--- config.mk ---
export PLATFORM = ihp-sg13g2
export DESIGN_NAME = cache_sync_ctrl
export DESIGN_NICKNAME = d
export VERILOG_FILES = /design/src/rtl/cache_sync_ctrl_pkg.sv /design/src/rtl/cache_sync_ctrl.sv
export SDC_FILE = /design/constraint.sdc
export NUM_CORES = 1
export LEC_CHECK = 0
export BUFFER_PORTS_ARGS = -buffer_cell sg13g2_buf_4
export CORE_AREA = 25 25 88 91
export DETAILED_ROUTE_END_ITERATION = 6
export DIE_AREA = 0 0 113 116
export GPL_TIMING_DRIVEN = 1
export SLEW_MARGIN = 20
export SYNTH_ARGS = -nofsm -noshare
export SYNTH_HDL_FRONTEND = slang
export SYNTH_SLANG_ARGS = --single-unit
--- constraint.sdc ---
create_clock -name sys_clk -period 1.04 [get_ports sys_clk]
set_input_delay 0.052 -clock sys_clk [delete_from_list [all_inputs] [get_ports sys_clk]]
set_output_delay 0.052 -clock sys_clk [all_outputs]
set_load 0.05 [all_outputs]
--- src/rtl/cache_sync_ctrl_pkg.sv ---
// Shared definitions for the cache maintenance sequencer:
// FSM state encodings and the index-width helper.
package cache_sync_ctrl_pkg;

  localparam int STATE_W = 3;

  localparam logic [STATE_W-1:0] S_IDLE     = 3'd0;
  localparam logic [STATE_W-1:0] S_DC_PROBE = 3'd1;
  localparam logic [STATE_W-1:0] S_DC_CHECK = 3'd2;
  localparam logic [STATE_W-1:0] S_DC_WB    = 3'd3;
  localparam logic [STATE_W-1:0] S_DC_INV   = 3'd4;
  localparam logic [STATE_W-1:0] S_IC_INV   = 3'd5;
  localparam logic [STATE_W-1:0] S_DONE     = 3'd6;

  // Index width needed to address the larger of the two caches.
  function automatic int idx_w_f(input int d_lines,
                                 input int i_lines);
    int m;
    m = (d_lines > i_lines) ? d_lines : i_lines;
    return $clog2(m);
  endfunction

endpackage

--- src/rtl/cache_sync_ctrl.sv ---
// Sequencer for sync-icache / sync-dcache: walks the dcache
// writing back dirty lines, then optionally sweeps the icache.
module cache_sync_ctrl
  import cache_sync_ctrl_pkg::*;
#(
  parameter int DCACHE_LINES = 64,
  parameter int ICACHE_LINES = 64,
  parameter int IDX_W        = 6
) (
  input  logic             sys_clk,
  input  logic             rst_n,
  input  logic             id_valid_i,
  input  logic             sync_icache_i,
  input  logic             sync_dcache_i,
  output logic             stall_o,
  output logic             busy_o,
  output logic             done_o,
  output logic [IDX_W-1:0] dc_idx_o,
  output logic             dc_probe_o,
  input  logic             dc_valid_i,
  input  logic             dc_dirty_i,
  output logic             dc_wb_req_o,
  input  logic             dc_wb_ack_i,
  output logic             dc_inv_o,
  output logic [IDX_W-1:0] ic_idx_o,
  output logic             ic_inv_o
);

  localparam logic [IDX_W-1:0] DC_LAST =
    IDX_W'(DCACHE_LINES - 1);
  localparam logic [IDX_W-1:0] IC_LAST =
    IDX_W'(ICACHE_LINES - 1);

  logic [STATE_W-1:0] state_q, state_d;
  logic [IDX_W-1:0]   idx_q, idx_d;
  logic               do_dinv_q, do_dinv_d;
  logic               do_iinv_q, do_iinv_d;
  logic               start;
  logic               adv;

  assign start = id_valid_i
               & (sync_icache_i | sync_dcache_i);

  // Next-state, index and mode-flag logic; adv folds the
  // zero-cycle DC_NEXT step into whichever state finishes a line.
  always_comb begin
    state_d   = state_q;
    idx_d     = idx_q;
    do_dinv_d = do_dinv_q;
    do_iinv_d = do_iinv_q;
    adv       = 1'b0;
    unique case (state_q)
      S_IDLE: begin
        if (start) begin
          do_dinv_d = sync_dcache_i;
          do_iinv_d = sync_icache_i;
          idx_d     = '0;
          state_d   = S_DC_PROBE;
        end
      end
      S_DC_PROBE: state_d = S_DC_CHECK;
      S_DC_CHECK: begin
        if (dc_valid_i && dc_dirty_i) begin
          state_d = S_DC_WB;
        end else if (dc_valid_i && do_dinv_q) begin
          state_d = S_DC_INV;
        end else begin
          adv = 1'b1;
        end
      end
      S_DC_WB: begin
        if (dc_wb_ack_i) begin
          if (do_dinv_q) state_d = S_DC_INV;
          else           adv     = 1'b1;
        end
      end
      S_DC_INV: adv = 1'b1;
      S_IC_INV: begin
        if (idx_q == IC_LAST) begin
          idx_d   = '0;
          state_d = S_DONE;
        end else begin
          idx_d = idx_q + 1'b1;
        end
      end
      S_DONE: begin
        do_dinv_d = 1'b0;
        do_iinv_d = 1'b0;
        state_d   = S_IDLE;
      end
      default: begin
        idx_d     = '0;
        do_dinv_d = 1'b0;
        do_iinv_d = 1'b0;
        state_d   = S_IDLE;
      end
    endcase
    if (adv) begin
      if (idx_q == DC_LAST) begin
        idx_d   = '0;
        state_d = do_iinv_q ? S_IC_INV : S_DONE;
      end else begin
        idx_d   = idx_q + 1'b1;
        state_d = S_DC_PROBE;
      end
    end
  end

  // State, index and mode flags; reset abandons any walk.
  always_ff @(posedge sys_clk or negedge rst_n) begin
    if (!rst_n) begin
      state_q   <= S_IDLE;
      idx_q     <= '0;
      do_dinv_q <= 1'b0;
      do_iinv_q <= 1'b0;
    end else begin
      state_q   <= state_d;
      idx_q     <= idx_d;
      do_dinv_q <= do_dinv_d;
      do_iinv_q <= do_iinv_d;
    end
  end

  // Moore strobes; indices are forced to zero unless a strobe
  // is qualifying them, and stall covers the decode cycle.
  always_comb begin
    dc_probe_o  = (state_q == S_DC_PROBE);
    dc_wb_req_o = (state_q == S_DC_WB);
    dc_inv_o    = (state_q == S_DC_INV);
    ic_inv_o    = (state_q == S_IC_INV);
    done_o      = (state_q == S_DONE);
    busy_o      = (state_q != S_IDLE)
                & (state_q != S_DONE);
    stall_o     = ((state_q == S_IDLE) & start) | busy_o;
    dc_idx_o    = '0;
    ic_idx_o    = '0;
    if (dc_probe_o || dc_wb_req_o || dc_inv_o) dc_idx_o = idx_q;
    if (ic_inv_o) ic_idx_o = idx_q;
  end

endmodule

==> results of run 1 <==
worst max-delay path by stage:
stage               start  slack [ps]           to  cells after the start
6_report       state_q[2]         -20   state_q[1]                      7
5_1_grt        state_q[2]        -130     idx_q[5]                      7
4_1_cts        state_q[2]          -4  dc_idx_o[4]                      7
3_5_place_dp   state_q[0]          -3   state_q[1]                      6
3_3_place_gp   state_q[2]          30   state_q[1]                      6
2_1_floorplan  state_q[2]          10  dc_idx_o[0]                      4
layout by cell type, fill, tap and decap left out:
cell	instances
buf_8	17
nand2b_1	6
or3_1	2
buf_4	13
nand2_1	8
nor3_1	3
a221oi_1	2
and3_1	1
a21o_1	7
dfrbpq_2	2
buf_1	19
mux2_2	1
or2_1	2
a22oi_1	3
nand4_1	1
nor2b_1	1
nor3_2	1
xor2_1	1
nor2_1	6
nand3b_1	1
and2_1	9
inv_1	6
a21oi_2	1
nand3_1	3
nor2b_2	8
o21ai_1	7
and4_1	1
and2_2	2
a21oi_1	7
dfrbpq_1	9
buf_2	9
nor2_2	3
per-layer routing:
layer	vias up	global-route usage (%)	wire (um)
Metal1	484	-	-
Metal2	391	10.2	2040
Metal3	11	6.55	1720
Metal4	0	0	38
Metal5	-	0	0
what timing repair did:
item	4_1_cts	5_1_grt
setup buffers	6	3
resized for setup	24	11
pin swaps	1	5
hold buffers	0	0
setup endpoints to repair	14	23
layout make-up:
type,count,area share [%]
inverter,5,1.19
sequential,11,23.8
timing repair buffer,55,34.3
clock buffer,3,1.19
multi-input combinational,87,39.3
clock inverter,1,0.239
sequential cells by signal (all words and copies together) (netlist names):
register / cells
do_dinv_q: 1
do_iinv_q: 1
state_q: 3
idx_q: 6
power by group:
group / total (mW) / internal, mW / switching [mW]
combinational: 1.64 / 0.761 / 0.876
clock: 0.154 / 0.0607 / 0.0934
sequential: 0.824 / 0.766 / 0.0581
kinds of logic (layout without fill, tap and decap cells):
logic type      count (synthesis)  after routing
buf+inv                        10             64
compound gates                 27             27
mux                             1              1
simple gates                   58             58
xor+xnor                        1              1
flops                          11             11
critical path: stages, from the launching register on:
cell and delay, ps:
dfrbpq_2 210, buf_2 80, nor2b_2 80, nand4_1 130
o21ai_1 110, buf_2 130, a22oi_1 70, o21ai_1 120
Yosys cell counts:
cell	number
buf_2	2
or2_1	2
inv_1	5
and2_1	11
nand2_1	8
buf_8	2
o21ai_1	7
and4_1	1
nand3b_1	1
nand3_1	3
nor2b_1	8
a22oi_1	3
nand2b_1	6
nor2b_2	1
buf_4	1
a21o_1	7
or3_1	2
xor2_1	1
mux2_2	1
a21oi_1	8
dfrbpq_1	11
nor2_1	9
and3_1	1
nor3_1	4
a221oi_1	2
nand4_1	1
through the flow:
stage / worst slack (ps) / cell area, um^2 / util [%] / setup TNS [ps]
final: -19.5 / 2280 / 56.8 / -33.0
after global routing: -132 / 2280 / 56.8 / -1850
after CTS: -3.81 / 2200 / 54.9 / -6.61
after detailed placement: -2.50 / 1980 / 49.4 / -2.50
after global placement: 26.5 / 1980 / 49.4 / 0
after floorplan: 11.9 / 1510 / - / 0
==> flow_summary.toml, run 1 <==
[place]
dp_hpwl_um = 2990
port_buffers = 26
gp_congestion = 0.510
placedCellCount = 150

[timing]
setup_viol = 4
whs_ps = 71.6
timing.final.crit_share_pct = 102
finClkSkew_ps = 2.47
drv_slew = 0
min_period_ps = 1060
fanout_violations = 0
setup_slack_ps = -19.5
relSlewSlack_pct = 91.7
rsz0062_at_grt = "yes"
hold_viol_final = 0
fmax_mhz = 944
worst_pin_slew_ps = 208

[worst_setup_path]
worstPathArrival_ps = 1090
required_ps = 1070
r2r_setup_slack_ps = -20
reg2regPathDepth = 7
crit_type = "flop to flop"
critPathMaxFanout = 4
r2r-start = "state_q[2]"
cp-start-kind = "flop"
timing.rr.end = "state_q[1]"
critPathCaptureType = "flop"

[grt]
grt_pass1_wl_um = 6000
grt_max_degree = 9
antenna_found_initial = 0
grt_pass1_vias = 909
grt_overflow = 0
grt_use_total_pct = 4.10

[routing]
wl_per_cell_um = 23.5
drtAntennaViolNets = 0
num_vias = 886
initialDrtViolationCount = 64
wirelength_um = 3810
firstDrtPassIters = 4
viasPerCell = 5.47
drc = 0

[synth]
yosysSeqAreaShare_pct = 36.2
ys_ff_latch = 11
synth_cell_type_count = 26
synth_area_leader_cell = "dfrbpq_1"
synth_compound_area_share_pct = 19.3
synth-simple-area-share_pct = 35.0
synth-xor-area-share_pct = 0.976
synth.area.top_cells = "dfrbpq_1 (36%), and2_1 (6.7%), a21o_1 (6.0%)"
muxShareOfSynthArea_pct = 1.34
synth_top_area_share_pct = 36.2
syn-num-nets = 116
synth_comb_area_leader = "simple AND/OR/NAND/NOR gates"
syn_inst = 108
avgSynthCellArea_um2 = 13.8
syn-cell-area_mm2 = 0.00149
yosys_warnings = 1

[cells_and_area]
fin_cells = 162
num_antenna_cells = 0
regArea_um2 = 543
synthToLayoutAreaGrowth_pct = 53.2
layout.nets = 171
fill_cells = 237
drive_gt1_share_pct = 35.2
multi_input_area_um2 = 894

[flow_run]
max_cap_viol_count = 0

[floorplan]
pin_count = 27
die_area_mm2 = 0.0131
dieWidth_um = 113
die_h_um = 116
taps = 0
rows = 17
core_mm2 = 0.00401
start_util_pct = 37.1

[power_and_ir_drop]
ir_drop_mv = 9.90
leakage_nw = 126
p_per_area_mw_per_mm2 = 1150
total_power_mw = 2.62

[run_status]
status = "finished with violations"
violations = "setup timing"

[cts]
clkTransAtPathRegs_ps = 70
clk_path_buf_depth = 2
clock-sinks = 11
cts_root_buffer = "buf_2"
insertion_delay_ps = 170
cts_htree_levels = 1
cts_tree = "built"
cts_made_buffers = 3

[hold_path]
holdCritPathClass = "primary input to async pin"
No activity file was read; power rests on OpenSTA's default activity.
==> inputs of run 2 (changes only) <==
==> constraint.sdc (replaced) <==
create_clock -name sys_clk -period 1.2 [get_ports sys_clk]
set_input_delay 0.06 -clock sys_clk [delete_from_list [all_inputs] [get_ports sys_clk]]
set_output_delay 0.06 -clock sys_clk [all_outputs]
set_load 0.05 [all_outputs]
==> flow_summary.toml, run 2 (synthesis results as in run 1) <==
[grt]
grt_max_degree = 9
grt_pass1_vias = 847
antenna_found_initial = 0
grt_pass1_wl_um = 5480
grt_use_total_pct = 3.77
grt_overflow = 0

[power_and_ir_drop]
ir_drop_mv = 12.6
power_frac_clock_pct = 6.4
p_per_area_mw_per_mm2 = 1020
leakage_nw = 136
power_switching_mw = 0.816
power_frac_comb_pct = 57.7
p_seq_share_pct = 35.9
internal_power_mw = 1.18
sw_frac_of_total_pct = 40.9

[routing]
wirelength_um = 3520
viasPerCell = 5.85
firstDrtPassIters = 4
initialDrtViolationCount = 82
drc = 0
drtAntennaViolNets = 0
num_vias = 866
wl_per_cell_um = 23.8

[cells_and_area]
final_area_mm2 = 0.00195
largest_reg_flops = 6
regMostFlops = "idx_q"
final_cell_mix = "buf_4 (27), and2_1 (10), dfrbpq_1 (10), buf_1 (10)"
final_common_cell = "buf_4"
fill_cells = 263
synthToLayoutAreaGrowth_pct = 31.2
multi_input_area_um2 = 851
num_antenna_cells = 0
regArea_um2 = 541
drive_gt1_share_pct = 27.0
layout.nets = 157
biggestRegsByFlops = "idx_q x6, state_q x3"

[worst_setup_path]
crit_path_max_incr_delay_ps = 210
crit_end = "ic_idx_o[4]"
critPathMaxFanout = 6
reg2regPathDepth = 7
r2r_setup_slack_ps = 90
path_buf_inv = 3
critPathLaunch = "state_q[2]"
r2r-start = "state_q[2]"
crit_path_top_delay_cell = "dfrbpq_2"
crit_type = "flop to output pin"
cp.depth = 6
cp-start-kind = "flop"
path_cells = "nor2b_2 -> buf_2 -> and2_2 -> buf_4 -> and2_1 -> buf_4"
timing.rr.end = "state_q[2]"
critPathCaptureType = "output pin"
cp_common_cell = "buf_4"
worstPathArrival_ps = 1050
path_delay_family = "simple AND/OR/NAND/NOR gates"
required_ps = 1140

[cts]
cts_tree = "built"
cts_root_buffer = "buf_2"
clkTransAtPathRegs_ps = 70
clock-sinks = 11
cts_made_buffers = 3
insertion_delay_ps = 170
clk_path_buf_depth = 2
cts_htree_levels = 1

[hold_path]
holdCritPathClass = "primary input to async pin"

[place]
place_area_mm2 = 0.00188
pre_cts_slack_ps = 104
gp_congestion = 0.509
dp_hpwl_um = 2900
port_buffers = 26

[floorplan]
core_mm2 = 0.00401
pin_count = 27
rows = 17
start_util_pct = 37.1
dieWidth_um = 113
taps = 0
die_h_um = 116
die_area_mm2 = 0.0131

[timing]
fanout_violations = 0
hold_viol_final = 0
setup_slack_ps = 85.3
min_period_ps = 1110
drv_slew = 0
timing.final.crit_share_pct = 92.9
finClkSkew_ps = 6.78
worst_pin_slew_ps = 201
relSlewSlack_pct = 92.0
tns_ps = 0
setup_viol = 0
fmax_mhz = 897
rsz0062_at_grt = "no"

[flow_run]
max_cap_viol_count = 0

[run_status]
status = "finished, final reports clean"
run 2: how the worst min path moves through the flow:
stage                      to  slack [ps]
floorplan           do_dinv_q         160
global placement     idx_q[0]         270
detailed placement   idx_q[0]         270
CTS                  idx_q[0]          90
global route         idx_q[3]          80
finish               idx_q[0]         100
run 2: worst reg2reg max path, stage delays in order (launching register included):
cell      delay (ps)
dfrbpq_2         210
buf_1             80
nor2b_2           80
nand4_1          150
o21ai_1          100
buf_1            140
mux2_2           190
nor2_1            50
run 2: final cells by class:
type,count,area share [%]
repair buffers,41,25.7
multi-input cells,87,43.6
clock buffers,3,1.39
clock inverters,1,0.279
inverters,5,1.39
flip-flops and latches,11,27.7
run 2: per-stage QoR:
stage	hold WS (ps)	cells	power, mW	utilization (%)
3_3_place_gp	266	142	1.81	46.9
2_1_floorplan	157	108	1.52	-
4_1_cts	92.3	146	1.97	47.9
6_report	99.4	148	2.00	48.7
5_1_grt	84.7	148	2.13	48.7
3_5_place_dp	268	142	1.83	46.9
run 2: layer usage:
metal	up-vias	GRT usage (%)	routed length, um
Metal5	-	0	0
Metal4	0	0	63
Metal3	16	6.19	1680
Metal2	391	9.18	1770
Metal1	459	-	-
run 2: repair_timing:
item | CTS | global route
resized for setup | 3 | 6
setup endpoints to repair | 12 | 20
hold buffers | 0 | 0
setup buffers | 0 | 2
run 2: power by group through the flow:
| stage | clock network [mW] | registers, mW | logic, mW |
|---|---|---|---|
| 4_1_cts | 0.135 | 0.716 | 1.12 |
| 3_5_place_dp | 0 | 0.726 | 1.11 |
| 5_1_grt | 0.146 | 0.725 | 1.26 |
| 2_1_floorplan | 0 | 0.732 | 0.785 |
| 6_report | 0.129 | 0.716 | 1.15 |
| 3_3_place_gp | 0 | 0.721 | 1.09 |
==> inputs of run 3 (changes only) <==
--- a/config.mk
+++ b/config.mk
@@ -9,7 +9,7 @@
 export CORE_AREA = 25 25 88 91
 export DETAILED_ROUTE_END_ITERATION = 6
 export DIE_AREA = 0 0 113 116
-export GPL_TIMING_DRIVEN = 1
+export GPL_TIMING_DRIVEN = 0
 export SLEW_MARGIN = 20
 export SYNTH_ARGS = -nofsm -noshare
 export SYNTH_HDL_FRONTEND = slang
==> flow_summary.toml, run 3 (synthesis results as in run 1) <==
[power_and_ir_drop]
p_per_area_mw_per_mm2 = 1020
sw_frac_of_total_pct = 39.4
power_frac_clock_pct = 6.1
internal_power_mw = 1.27
power_switching_mw = 0.829
p_seq_share_pct = 34.8
ir_drop_mv = 12.7
total_power_mw = 2.10
leakage_nw = 134
power_frac_comb_pct = 59.1

[cells_and_area]
synthToLayoutAreaGrowth_pct = 39.3
fill_cells = 247
largest_reg_flops = 6
fin_cells = 150
final_area_mm2 = 0.00207
final_cell_mix = "buf_4 (26), buf_2 (11), and2_1 (10), dfrbpq_1 (10)"
regArea_um2 = 541
biggestRegsByFlops = "idx_q x6, state_q x3"
drive_gt1_share_pct = 34.7
final_common_cell = "buf_4"
postLayoutCoreUtil_pct = 51.7
num_antenna_cells = 0
layout.nets = 159
regMostFlops = "idx_q"
multi_input_area_um2 = 856

[floorplan]
dieWidth_um = 113
die_h_um = 116
die_area_mm2 = 0.0131
pin_count = 27
rows = 17
core_mm2 = 0.00401
start_util_pct = 37.1
taps = 0

[routing]
num_vias = 872
viasPerCell = 5.81
initialDrtViolationCount = 99
drc = 0
drtAntennaViolNets = 0
wirelength_um = 3600
firstDrtPassIters = 4
wl_per_cell_um = 24.0

[worst_setup_path]
path_delay_family = "buffers and inverters"
cp-start-kind = "flop"
crit_type = "flop to flop"
crit_path_max_incr_delay_ps = 210
path_cells = "buf_1 -> nand3b_1 -> nand4_1 -> o21ai_1 -> buf_2 -> a221oi_1 -> buf_2 -> a21o_1"
critPathMaxFanout = 6
critPathCaptureType = "flop"
crit_path_top_delay_cell = "dfrbpq_2"
required_ps = 1250
path_buf_inv = 3
r2r-start = "state_q[0]"
cp_common_cell = "buf_2"
critPathLaunch = "state_q[0]"
worstPathArrival_ps = 1180
r2r_setup_slack_ps = 80

[cts]
cts_root_buffer = "buf_2"
cts_tree = "built"
cts_htree_levels = 1
clkTransAtPathRegs_ps = 70
cts_made_buffers = 3
insertion_delay_ps = 160
clock-sinks = 11
clk_path_buf_depth = 2

[timing]
timing.final.crit_share_pct = 93.5
hold_viol_final = 0
drv_slew = 0
whs_ps = 84.2
setup_viol = 0
min_period_ps = 1120
fanout_violations = 0
relSlewSlack_pct = 90.8
fmax_mhz = 892
worst_pin_slew_ps = 232
finClkSkew_ps = 4.79

[grt]
antenna_found_initial = 0
grt_pass1_wl_um = 5690
grt_use_total_pct = 3.91
grt_overflow = 0
grt_pass1_vias = 860
grt_max_degree = 9

[place]
dp_hpwl_um = 2860
place_area_mm2 = 0.00191
port_buffers = 26
placedCellCount = 140
gp_congestion = 0.511

[run_status]
status = "finished, final reports clean"

[hold_path]
holdCritPathClass = "primary input to async pin"

[flow_run]
max_cap_viol_count = 0
## run 3: metal layers
layer	vias to the layer above	part of all wire, %	wire [um]	track usage, %
Metal1	462	-	-	-
Metal2	387	51	1840	9.56
Metal3	23	46	1660	6.35
Metal4	0	2.7	96	0.0352
Metal5	-	0	0	0
## run 3: worst paths after layout
check	end	depth (start not counted)
worst max-delay path	idx_q[5]	8
worst min register to register	do_dinv_q	2
min in group sys_clk	do_dinv_q	3
worst min-delay path	idx_q[5]	1
max in group asynchronous	idx_q[4]	2
worst max register to register	idx_q[5]	8
## run 3: power groups by stage
stage	clock, mW	sequential [mW]	combinational (mW)
2_1_floorplan	0	0.732	0.785
3_5_place_dp	0	0.737	1.14
5_1_grt	0.154	0.745	1.35
3_3_place_gp	0	0.751	1.08
4_1_cts	0.134	0.733	1.18
6_report	0.128	0.732	1.24
## run 3: cell type report
class | count | share of cell area [%]
multi-input cells | 87 | 41.3
clock buffers | 3 | 1.31
flip-flops and latches | 11 | 26.1
repair buffers | 38 | 25.7
clock inverters | 1 | 0.263
inverters | 5 | 1.40
plain buffers | 5 | 3.85
## run 3: stage by stage
step / TNS, ps / setup WS, ps
2_1_floorplan: -1.89 / -0.315
3_3_place_gp: 0 / 11.8
3_5_place_dp: -288 / -50.0
4_1_cts: 0 / 3.32
5_1_grt: -22.8 / -8.00
6_report: 0 / 78.6
## run 3: what timing repair did
item / in CTS / in global routing
endpoints found under the setup margin: 18 / 22
resized for setup: 5 / 13
cloned: 0 / 0
pin swaps: 2 / 3
setup buffers: 3 / 3
hold buffers: 0 / 0
hold endpoints to repair: 0 / 0
